File: config.mk
export PLATFORM = asap7
export DESIGN_NAME = fetch_stage
export DESIGN_NICKNAME = d
export VERILOG_FILES = /design/src/rtl/fetch_stage.sv
export SDC_FILE = /design/constraint.sdc
export NUM_CORES = 1
export LEC_CHECK = 0
export BUFFER_PORTS_ARGS = -buffer_cell BUFx2_ASAP7_75t_R
export CAP_MARGIN = 20
export CORE_MARGIN = 1
export CORE_UTILIZATION = 55
export CORNER = TC
export CTS_CLUSTER_SIZE = 30
export DETAILED_ROUTE_END_ITERATION = 16
export GPL_TIMING_DRIVEN = 0
export PLACE_DENSITY = 0.85
export SLEW_MARGIN = 20
export SYNTH_ARGS = -nofsm -noshare
export SYNTH_HDL_FRONTEND = slang
export SYNTH_SLANG_ARGS = --single-unit
export TNS_END_PERCENT = 100
File: constraint.sdc
# times in ps, capacitances in fF
create_clock -name clk -period 520 [get_ports clk]
set_input_delay 130 -clock clk [delete_from_list [all_inputs] [get_ports clk]]
set_output_delay 130 -clock clk [all_outputs]
set_load 10 [all_outputs]
File: src/rtl/fetch_stage.sv
// Instruction fetch stage.
// Holds the fetch PC and issues one instruction-memory read per cycle while
// queue credit remains. The single read in flight is tracked until its data
// returns, and that data is then written into a small circular fetch queue
// that feeds decode. A redirect or a reset flushes the queue and discards any
// response still outstanding.
module fetch_stage #(
  parameter logic [31:0] RESET_PC = 32'h0000_0000,
  parameter int unsigned FQ_DEPTH = 4
) (
  input  logic        clk,
  input  logic        rst,
  output logic [31:0] fetchPc,
  input  logic        fetchHit,
  input  logic [31:0] fetchTarget,
  output logic        imemReq,
  input  logic [31:0] imemRdata,
  input  logic        redirect,
  input  logic [31:0] redirectPc,
  output logic        decValid,
  input  logic        decReady,
  output logic [31:0] decInstr,
  output logic [31:0] decPc,
  output logic [31:0] decPredTarget,
  output logic        decPredTaken
);

  localparam int unsigned PTR_W = $clog2(FQ_DEPTH);
  localparam int unsigned CNT_W = PTR_W + 1;
  localparam logic [CNT_W-1:0] DEPTH_CNT = CNT_W'(FQ_DEPTH);

  typedef struct packed {
    logic [31:0] instr;
    logic [31:0] pc;
    logic        predTaken;
    logic [31:0] predNextPc;
  } fqEntry_t;

  // Architectural fetch state.
  logic [31:0] pcReg;

  // The one outstanding imem read; its data arrives the following cycle.
  logic        ifValid;
  logic [31:0] ifPc;
  logic        ifPredTaken;
  logic [31:0] ifPredNextPc;

  // Fetch queue.
  fqEntry_t             fq [FQ_DEPTH];
  logic [PTR_W-1:0]     head;
  logic [PTR_W-1:0]     tail;
  logic [CNT_W-1:0]     count;

  // Per-cycle decisions.
  logic             issue;
  logic             push;
  logic             pop;
  logic [31:0]      nextPc;
  logic [CNT_W-1:0] credits;

  // Decide issue/push/pop and pick the next sequential or predicted PC.
  // NOTE: every output of this block gets a default first so no path leaves
  // a value unassigned, which would otherwise infer a latch.
  always_comb begin
    issue   = 1'b0;
    push    = 1'b0;
    pop     = 1'b0;
    nextPc  = pcReg + 32'd4;
    credits = count + CNT_W'(ifValid);
    // Credit uses the occupancy before any pop in this cycle, so the queue
    // plus the in-flight read can never exceed its depth.
    if (!rst && !redirect) begin
      issue = credits < DEPTH_CNT;
      push  = ifValid;
      pop   = (count != '0) && decReady;
    end
    if (fetchHit) nextPc = fetchTarget;
  end

  // PC, in-flight slot, and queue pointers; reset beats redirect beats the rest.
  // NOTE: sequential state is written with non-blocking assignments so every
  // register samples the pre-edge values of its neighbours.
  always_ff @(posedge clk) begin
    if (rst) begin
      pcReg   <= RESET_PC;
      ifValid <= 1'b0;
      head    <= '0;
      tail    <= '0;
      count   <= '0;
    end else if (redirect) begin
      // Flushing clears the in-flight slot, so the response arriving next
      // cycle is never written.
      pcReg   <= redirectPc & 32'hFFFF_FFFC;
      ifValid <= 1'b0;
      head    <= '0;
      tail    <= '0;
      count   <= '0;
    end else begin
      if (issue) begin
        pcReg        <= nextPc;
        ifValid      <= 1'b1;
        ifPc         <= pcReg;
        ifPredTaken  <= fetchHit;
        ifPredNextPc <= nextPc;
      end else begin
        ifValid <= 1'b0;
      end
      if (push) tail <= tail + PTR_W'(1);
      if (pop)  head <= head + PTR_W'(1);
      unique case ({push, pop})
        2'b10:   count <= count + CNT_W'(1);
        2'b01:   count <= count - CNT_W'(1);
        default: count <= count;
      endcase
    end
  end

  // Queue payload write at the tail when the in-flight response lands.
  // NOTE: the storage array has no reset; occupancy is tracked by count, and
  // the data outputs are don't-care whenever decValid is low.
  always_ff @(posedge clk) begin
    if (push) begin
      fq[tail] <= '{instr:      imemRdata,
                    pc:         ifPc,
                    predTaken:  ifPredTaken,
                    predNextPc: ifPredNextPc};
    end
  end

  assign fetchPc       = pcReg;
  assign imemReq       = issue;
  assign decValid      = !rst && (count != '0);
  assign decInstr      = fq[head].instr;
  assign decPc         = fq[head].pc;
  assign decPredTaken  = fq[head].predTaken;
  assign decPredTarget = fq[head].predNextPc;

endmodule
# Yosys cells after proc, flatten, opt, wreduce, memory -nomap -nowiden

Memory sizes are Yosys's and may differ from the RTL's. A register that Yosys moved wholly into a read port is not among the register bits.
Cells that the tools add are included.

Bits in registers: 105
Memory bits (writable): 388
Input port bits: 101
Output and inout port bits: 131
Word-level logic and storage cells: 43
Memories kept: 1

Add/subtract/negate cells: 6
Order comparisons: 1
Equal/unequal tests: 2
Mux-type cells: 12
Bitwise operators: 2
Reduce and logical (&&, ||, !) cells: 10

Memory list:

| memory | words | width | rd ports | clocked after Yosys merged registers in | write ports | line | text |
|---|---|---|---|---|---|---|---|
| fq     | 4     | 97    | 1        | 1                                       | 1           | 49   | `fqEntry_t fq [FQ_DEPTH];` |

Operators with widths:

| kind                  | count |
|---|---|
| $mux 32               | 3 |
| $add 32x3->32 const B | 1 |
| $mux 1                | 6 |
| $pmux 3 s2            | 1 |
| $add 2x1->2 const B   | 2 |
| $mux 2                | 2 |
| $reduce_bool 2->1     | 2 |
| $add 3x1->3           | 1 |
| $add 3x1->3 const B   | 1 |
| $logic_and 1x1->1     | 3 |
| $lt 3x3->1 const B    | 1 |
| $reduce_and 3->1      | 1 |
| $reduce_bool 3->1     | 1 |
| $sub 3x1->3 const B   | 1 |
| $eq 2x1->1 const B    | 1 |
| $eq 2x2->1 const B    | 1 |
| $logic_not 1->1       | 2 |
| $not 1->1             | 2 |
| $reduce_or 2->1       | 1 |

# Depth between registers and ports, before layout

Gate-level depths: netlist of run 1.

Word-level depth: 5
Gate-level depth with buffers: 8
Mapped depth without buffers: 7

# Worst setup path after synthesis of run 1

Ideal clock, no wire load.

Path type: input to output
Start point: input rst
End point: output imemReq
Data arrival time: 306.1 ps
Data required time: 390.0 ps
Path slack: 83.9 ps
Stages: 6
Buffers on the path: 3
Cell sequence: BUFx2 -> NOR2x1 -> NAND2x1 -> INVx1 -> BUFx2 -> BUFx2

Word-level cells in the longest chain between the ends: 3

Ends and longest elaborated chain:

| item              | line | text |
|---|---|---|
| from (decl)       | 12   | `input logic rst,` |
| $logic_not 1->1   | 72   | `if (!rst && !redirect) begin` |
| $logic_and 1x1->1 | 72   |  |
| $mux 1            | 72   |  |
| to (decl)         | 16   | `output logic imemReq,` |

No other way between the ends.

# Worst setup path in the final report of run 1

Start point: register count[0]
End point: output imemReq

Word-level cells in the longest chain between the ends: 3

Ends and longest elaborated chain:

| item                   | line | text |
|---|---|---|
| from (decl)            | 52   | `logic [CNT_W-1:0] count;` |
| from (signal assigned) | 111  | `2'b10: count <= count + CNT_W'(1);` |
| from (signal assigned) | 112  | `2'b01: count <= count - CNT_W'(1);` |
| from (signal assigned) | 113  | `default: count <= count;` |
| $add 3x1->3            | 69   | `credits = count + CNT_W'(ifValid);` |
| $lt 3x3->1             | 73   | `issue = credits < DEPTH_CNT;` |
| $mux 1                 | 72   |  |

No other way between the ends.

==> results of run 1 <==
## registers in the layout, summed over array words and instances, names as in the netlist, named ones only
register      count
ifPredNextPc     32
head              2
count             3
fetchPc          32
ifValid           1
ifPc             32
ifPredTaken       1
tail              2
fq              388
## power by group
| part | leakage, nW | switching, mW | internal, mW |
|---|---|---|---|
| logic | 221 | 0.471 | 0.316 |
| registers | 110 | 0.0624 | 1.31 |
| clock network | 18.3 | 0.400 | 0.462 |
| total | 349 | 0.934 | 2.09 |
## critical path: cells and delay by family, from the launching register on
kind                   cells  cell delay, ps
buffers and inverters      3              90
flip-flops                 1              77
XOR/XNOR                   1              43
AND/OR/NAND/NOR            2              66
## per-layer routing
metal | part of all wire, % | global-route usage (%) | wire length, microns
M2 | 34 | 31.0 | 2720
M3 | 50 | 28.6 | 4020
M4 | 14 | 3.26 | 1110
M5 | 3.1 | 2.62 | 248
M6 | 0 | 0 | 0
M7 | 0 | 0 | 0
## worst max-delay path by stage
stage | startpoint | endpoint | slack (ps) | cells past startpoint
floorplan | rst | imemReq | 84 | 6
global placement | rst | imemReq | -0.06 | 7
detailed placement | rst | imemReq | -2 | 7
CTS | register | decInstr[23] | 1 | 7
global route | register | decInstr[10] | 3 | 7
finish | count[0] | imemReq | 9 | 6
## what timing repair did
item                       in CTS  in global routing
gates resized for setup        25                  7
hold buffers                    0                  0
setup endpoints to repair      98                 61
setup buffers                   0                  0
## stage by stage
step | utilization [%] | setup slack (ps) | TNS (ps) | power [mW]
6_report | 61.4 | 9.22 | 0 | 3.02
5_1_grt | 61.4 | 2.86 | 0 | 3.08
4_1_cts | 61.4 | 1.05 | 0 | 3.02
3_5_place_dp | 59.2 | -2.27 | -2.27 | 2.20
3_3_place_gp | 59.2 | -0.0560 | -0.0560 | 2.19
2_1_floorplan | - | 83.9 | 0 | 2.05
## layout make-up
| cell class | instances | area, sq um | area share [%] |
|---|---|---|---|
| clock inverter | 8 | 1.14 | 0.312 |
| timing repair buffer | 228 | 16.7 | 4.57 |
| tap | 180 | 5.25 | 1.44 |
| clock buffer | 38 | 11.1 | 3.05 |
| multi-input combinational | 1620 | 157 | 43.0 |
| inverter | 257 | 11.3 | 3.10 |
| sequential | 495 | 144 | 39.7 |
| buffer | 234 | 17.7 | 4.85 |
## layout by cell type, fill, tap and decap left out, drive strengths merged, types with 18 or more instances in the layout
cell      n
AND2    171
AND3     25
AO21    346
AOI21   114
BUF     500
DFFHQN  495
INV     263
NAND2   323
NOR2    177
OA21    221
OA211   106
OR3      19
OR4      18
## kinds of logic (layout without fill, tap and decap cells)
logic type                Yosys count  in the layout  synth area share [%]
AOI/OAI and AO/OA                 852            852                  26.5
xor gates and xnor gates           18             18                 0.881
buffers and inverters             493            765                  8.68
DFF                               495            495                  43.8
and+or+nand+nor                   750            750                  20.1
==> results.toml, run 1 <==
[sta]
fin_skew_ps = 13.2
slew_headroom_pct = 74.4
max_freq_ghz = 1.96
whs_ps = 53.1
tightest_slew_ps = 81.8
rsz0062_at_grt = "false"
timing.final.crit_period_ps = 511
timing.final.crit_share_pct = 98.2
final_hold_viol_count = 0
slew_viol_final = 0
setup_viol = 0

[placement]
gp_congestion = 0.613
hpwl_microns = 6050
dp_cells = 3016
postPlaceCellArea_sq_um = 351
io_buffer_count = 228

[clock_network]
clock-sinks = 495
clockRootBuffer = "BUFx8"
clk_pin_slew_ps = 20
htree_levels = 1
cts_tree = "built"
clk_latency_ps = 101
numCtsBuffers = 26
clockBufferDepth = 3

[worst_setup_path]
endpoint_kind = "output pin"
cp_slowest_cell = "DFFHQNx2"
rrSetupSlack_ps = 146
required_ps = 390
crit_path_max_fanout = 19
cp-start-kind = "register"
r2r_start = "fetchPc[6]"
crit_type = "register to output pin"
reg2reg_depth = 8
slowest_delay_ps = 77
r2r_end = "ifPredNextPc[23]"
worstPathCellList = "OR3x1 > XNOR2x2 > NAND2x1 > INVx2 > BUFx6f > BUFx3"
worstPathArrival_ps = 381

[cells_and_area]
stdcell_area_sq_um = 364
instances_no_fill = 3060
area_growth_pct = 10.5
fillers = 2825
n_antenna_cell = 0
nets = 2963
drive_gt1_share_pct = 36.2

[global_routing]
grtUsageTotal_pct = 13.5
overflow = 0
grt_pass1_wl_microns = 12100
grt_max_degree = 27
grt_pass1_vias = 22000

[logic_synthesis]
ys_seq_area_share_pct = 43.8
syn_avg_cell_area_sq_um = 0.126
synth-seq-cells = 495
syn_inst = 2608
netlist.area_leader.share_pct = 43.8
post-synth-top-count-cell = "DFFHQNx1"
yosysTopAreaCell = "DFFHQNx1"
synth_flop_cell = "DFFHQNx1"
synth_common_cells = "495 x DFFHQNx1, 346 x AO21x1, 323 x NAND2x1"
async_flop_share_pct = 0
synth_cell_types = 31
yosysWarningCount = 1
ys_top_cells_by_area = "DFFHQNx1 44%, AO21x1 9.2%, NAND2x1 8.6%"
syn_area_sq_um = 329
syn_nets = 2709

[route]
detail_route.iter0.violations = 579
num_vias = 24400
drc = 0
drt_pass1_iterations = 4
vias_per_cell = 7.98
wl_per_cell_microns = 2.64
drt.antenna.violating_nets = 0
routed_wl_microns = 8090

[floorplan]
ioPinCount = 232
core_area_sq_um = 593
start_util_pct = 55.6
rows = 90
dieArea_sq_um = 701
die_h_microns = 26.5
die_width_microns = 26.5

[power_and_ir_drop]
p_leak_nw = 349
ir_worst_vdd_v = 0.00400
p_per_area_nw_per_um2 = 8300

[min_path]
hold_start = "redirectPc[11]"
hp-class = "input port to register"
min_to = "fetchPc[11]"
whs_path_depth = 3

[run_status]
status = "completed"

[run]
max_cap_violations = 0
No activity file was read; power rests on OpenSTA's default activity.
==> run 2: changes to the inputs <==
Settings changed: CORE_MARGIN 1 to 1.5, HOLD_SLACK_MARGIN from default to 8.0.
Clock period 520 ps to 585 ps, I/O delays scaled along.
==> results.toml, run 2 (same netlist as run 1, synthesis figures left out) <==
[floorplan]
die_h_microns = 27.5
die_width_microns = 27.5
ioPinCount = 232
start_util_pct = 55.4
core_area_sq_um = 594
rows = 90
dieArea_sq_um = 755

[sta]
final_hold_viol_count = 0
tightest_slew_ps = 87.6
timing.final.crit_period_ps = 573
slew_viol_final = 0
fin_setup_tns_ps = 0
max_freq_ghz = 1.75
fin_skew_ps = 13.0
timing.final.ws_setup_ps = 12.4
rsz0062_at_grt = "false"
timing.final.crit_share_pct = 97.9
slew_headroom_pct = 72.6
setup_viol = 0

[min_path]
hp-class = "register to register"
whs_path_depth = 1
min_to = "ifPredNextPc[6]"
hold_start = "ifPredNextPc[6]"

[route]
num_vias = 24000
wl_m4_microns = 1140
detail_route.iter0.violations = 575
routed_wl_microns = 8150
highest_layer = "M5"
wl_per_cell_microns = 2.66
drt_pass1_iterations = 4
wl_m2_microns = 2730
drc = 0
drt.antenna.violating_nets = 0
wl_m3_microns = 4000
vias_per_cell = 7.84

[global_routing]
grt_pass1_wl_microns = 12200
grt_pass1_vias = 21900
grtUsageTotal_pct = 12.5
grt_max_degree = 27
overflow = 0

[cells_and_area]
top_register = "fq"
fin_util_pct = 61.1
n_antenna_cell = 0
area_growth_pct = 10.2
final_cell_mix = "494 x DFFHQNx1, 463 x BUFx2, 346 x AO21x1, 323 x NAND2x1, 257 x INVx1"
drive_gt1_share_pct = 36.2
nets = 2964
largest_reg_flops = 388
final_common_cell = "DFFHQNx1"

[worst_setup_path]
reg2reg_depth = 8
cp_slowest_cell = "DFFHQNx1"
worst_path_most_repeated_cell = "BUFx2"
worstPathArrival_ps = 426
slowest_delay_ps = 50
cp-start-kind = "register"
crit_path_max_fanout = 10
rrSetupSlack_ps = 209
endpoint_kind = "output pin"
cp_num_buf_inv = 5
r2r_end = "ifPredNextPc[23]"
worstPathCellList = "BUFx2 > INVx1 > BUFx2 > BUFx2 > OA211x2 > AO21x1 > BUFx2"
critical_path.top_delay_family = "buffers and inverters"
r2r_start = "fetchPc[5]"
crit_type = "register to output pin"
path_depth = 7
required_ps = 439

[power_and_ir_drop]
p_per_area_nw_per_um2 = 7350
ir_worst_vdd_v = 0.00341
p_leak_nw = 347

[clock_network]
clk_pin_slew_ps = 18
numCtsBuffers = 26
cts_setup_buffers = 0
htree_levels = 1
clock-sinks = 495
clk_latency_ps = 105
clockBufferDepth = 3
clockRootBuffer = "BUFx8"
cts_tree = "built"

[placement]
io_buffer_count = 228
hpwl_microns = 6140
pre_cts_ws_ps = 28.9
gp_congestion = 0.609

[run_status]
status = "completed"

[run]
max_cap_violations = 0
run 2: changes by cell type in the layout (fill, tap and decap cells not counted), sizes merged:
| cell | change |
|---|---|
| BUF | +1 |
| INV | +2 |
run 2: timing repair:
item | CTS | global route
hold buffers | 0 | 0
gates resized for setup | 1 | 1
endpoints found under the hold margin | 0 | 0
setup endpoints to repair | 1 | 1
run 2: power by group:
part	total (mW)	switching (mW)	leakage (nW)	internal [mW]
combinational	0.701	0.420	219	0.280
clock	0.749	0.360	17.6	0.389
sequential	1.22	0.0553	110	1.16
total	2.67	0.836	347	1.83
run 2: how the worst max path moves through the flow:
stage / endpoint / slack, ps
6_report: decInstr[20] / 12
5_1_grt: decInstr[20] / 5
4_1_cts: imemReq / 4
3_5_place_dp: imemReq / 29
3_3_place_gp: imemReq / 30
2_1_floorplan: imemReq / 116
run 2: cell type report:
class,count,area [sq um]
Buffer,235,17.3
Clock buffer,38,10.5
Clock inverter,10,1.43
Fill cell,2828,231
Inverter,257,11.2
Multi-Input combinational cell,1620,157
Sequential cell,495,144
Tap cell,180,5.25
Timing Repair Buffer,228,16.6
run 2: stage by stage:
stage / instance area, sq um / hold slack, ps / instances / total power, mW
after floorplan: 329 / 50.4 / 2608 / 1.82
after global placement: 351 / 55.9 / 3016 / 1.95
after detailed placement: 351 / 57.2 / 3016 / 1.95
after CTS: 363 / 57.2 / 3064 / 2.67
after global routing: 363 / 58.8 / 3063 / 2.72
final: 363 / 56.2 / 3063 / 2.67
run 2: routing by layer:
metal,up-vias,global-route usage [%]
M7,-,0
M6,0,0
M5,0,2.75
M4,240,3.65
M3,1829,26.2
M2,12900,28.1
M1,9003,-
==> run 3: changes to the inputs <==
Settings changed: CORE_UTILIZATION 55 to 60, MAX_ROUTING_LAYER from default to M5, PLACE_DENSITY 0.85 to 0.91.
==> results.toml, run 3 (same netlist as run 1, synthesis figures left out) <==
[worst_setup_path]
r2r_start = "fetchPc[2]"
cp_slowest_cell = "DFFHQNx2"
slowest_delay_ps = 76
cp_num_buf_inv = 3
crit_path_max_fanout = 19
path_depth = 6
rrSetupSlack_ps = 209
cp-start-kind = "register"
required_ps = 439
reg2reg_depth = 8
endpoint_kind = "output pin"
r2r_end = "ifPredNextPc[23]"
crit_type = "register to output pin"
worstPathArrival_ps = 424
worstPathCellList = "OR3x1 > XNOR2x2 > NAND2x1 > INVx1 > BUFx2 > BUFx3"
critical_path.top_delay_family = "buffers and inverters"

[floorplan]
ioPinCount = 232
rows = 86
die_h_microns = 26.4
core_area_sq_um = 543
die_width_microns = 26.4
dieArea_sq_um = 699
start_util_pct = 60.7

[sta]
fin_skew_ps = 10.4
timing.final.crit_share_pct = 97.5
setup_viol = 0
slew_viol_final = 0
max_freq_ghz = 1.75
rsz0062_at_grt = "false"
fin_setup_tns_ps = 0
final_hold_viol_count = 0
tightest_slew_ps = 88.6
slew_headroom_pct = 72.3
timing.final.crit_period_ps = 570

[placement]
gp_congestion = 0.679
io_buffer_count = 228
hpwl_microns = 6020

[route]
vias_per_cell = 7.95
routed_wl_microns = 8090
wl_m3_microns = 4010
highest_layer = "M5"
num_vias = 24300
drc = 0
drt.antenna.violating_nets = 0
wl_m2_microns = 2670
wl_m4_microns = 1100
drt_pass1_iterations = 4
detail_route.iter0.violations = 553
wl_per_cell_microns = 2.65

[clock_network]
clk_latency_ps = 100
cts_tree = "built"
numCtsBuffers = 26
cts_setup_buffers = 0
holdBufCountCts = 0
clockRootBuffer = "BUFx8"
clockBufferDepth = 3
clock-sinks = 495
htree_levels = 1
clk_pin_slew_ps = 18

[cells_and_area]
nets = 2964
final_common_cell = "DFFHQNx1"
n_antenna_cell = 0
top_register = "fq"
fin_util_pct = 66.8
drive_gt1_share_pct = 36.2
area_growth_pct = 10.1
final_cell_mix = "494 x DFFHQNx1, 462 x BUFx2, 346 x AO21x1, 323 x NAND2x1, 256 x INVx1"
largest_reg_flops = 388

[min_path]
whs_path_depth = 1
min_to = "ifPredNextPc[6]"
hold_start = "ifPredNextPc[6]"
hp-class = "register to register"

[power_and_ir_drop]
p_per_area_nw_per_um2 = 7390
intPower_mw = 1.86
pwr-share-comb_pct = 26.1
power_switching_mw = 0.825
clockPowerShare_pct = 28.4
p_leak_nw = 348
ir_worst_vdd_v = 0.00289
swShare_pct = 30.7
pwr-share-seq_pct = 45.5

[global_routing]
grtUsageTotal_pct = 17.5
grt_pass1_vias = 22100
overflow = 0
grt_max_degree = 26
grt_pass1_wl_microns = 12100

[run]
max_cap_violations = 0

[run_status]
status = "completed"
run 3: routing by layer:
layer | up-vias | track usage [%]
M7 | - | -
M6 | 0 | -
M5 | 0 | 3.02
M4 | 283 | 2.46
M1 | 9003 | -
M3 | 1970 | 28.9
M2 | 13000 | 30.7
run 3: layout make-up:
class                      instances  area, sq um
clock buffer                      42         11.4
timing repair buffer             228         16.6
tap                              172         5.02
buffer                           235         17.3
multi-input combinational       1620          157
inverter                         257         11.3
sequential                       495          144
fill                            2442          180
clock inverter                     5        0.437
run 3: timing repair:
| action | 4_1_cts | 5_1_grt |
|---|---|---|
| endpoints found under the setup margin | 1 | 6 |
| cloned | 0 | 0 |
| gates resized for setup | 1 | 2 |
run 3: worst max path at each step:
| stage | startpoint | endpoint | slack (ps) |
|---|---|---|---|
| detailed placement | rst | imemReq | 31 |
| global route | count[0] | imemReq | 10 |
| CTS | count[0] | imemReq | 4 |
| global placement | rst | imemReq | 31 |
| finish | count[0] | imemReq | 15 |
| floorplan | rst | imemReq | 116 |
run 3: worst reg2reg max path: cells and delay by family, from the launching register on:
kind            cells  stage delay [ps]
compound gates      2               49
flops               1               72
buf+inv             2               51
xor+xnor            1               26
simple gates        3              164
run 3: through the flow:
| step | power, mW | setup slack, ps | instances | cell area [sq um] | hold slack (ps) |
|---|---|---|---|---|---|
| final | 2.68 | 14.8 | 3054 | 363 | 55.6 |
| after global routing | 2.73 | 10.1 | 3054 | 363 | 56.8 |
| after detailed placement | 1.95 | 31.3 | 3008 | 351 | 56.3 |
| after global placement | 1.94 | 31.3 | 3008 | 351 | 56.3 |
| after floorplan | 1.82 | 116 | 2608 | 329 | 50.4 |
| after CTS | 2.68 | 3.60 | 3055 | 363 | 56.3 |
run 3: power groups by stage:
stage	Sequential, mW	Clock [mW]	Combinational (mW)
2_1_floorplan	1.25	0	0.570
3_3_place_gp	1.25	0	0.689
3_5_place_dp	1.26	0	0.696
4_1_cts	1.22	0.758	0.700
5_1_grt	1.22	0.783	0.723
6_report	1.22	0.763	0.699
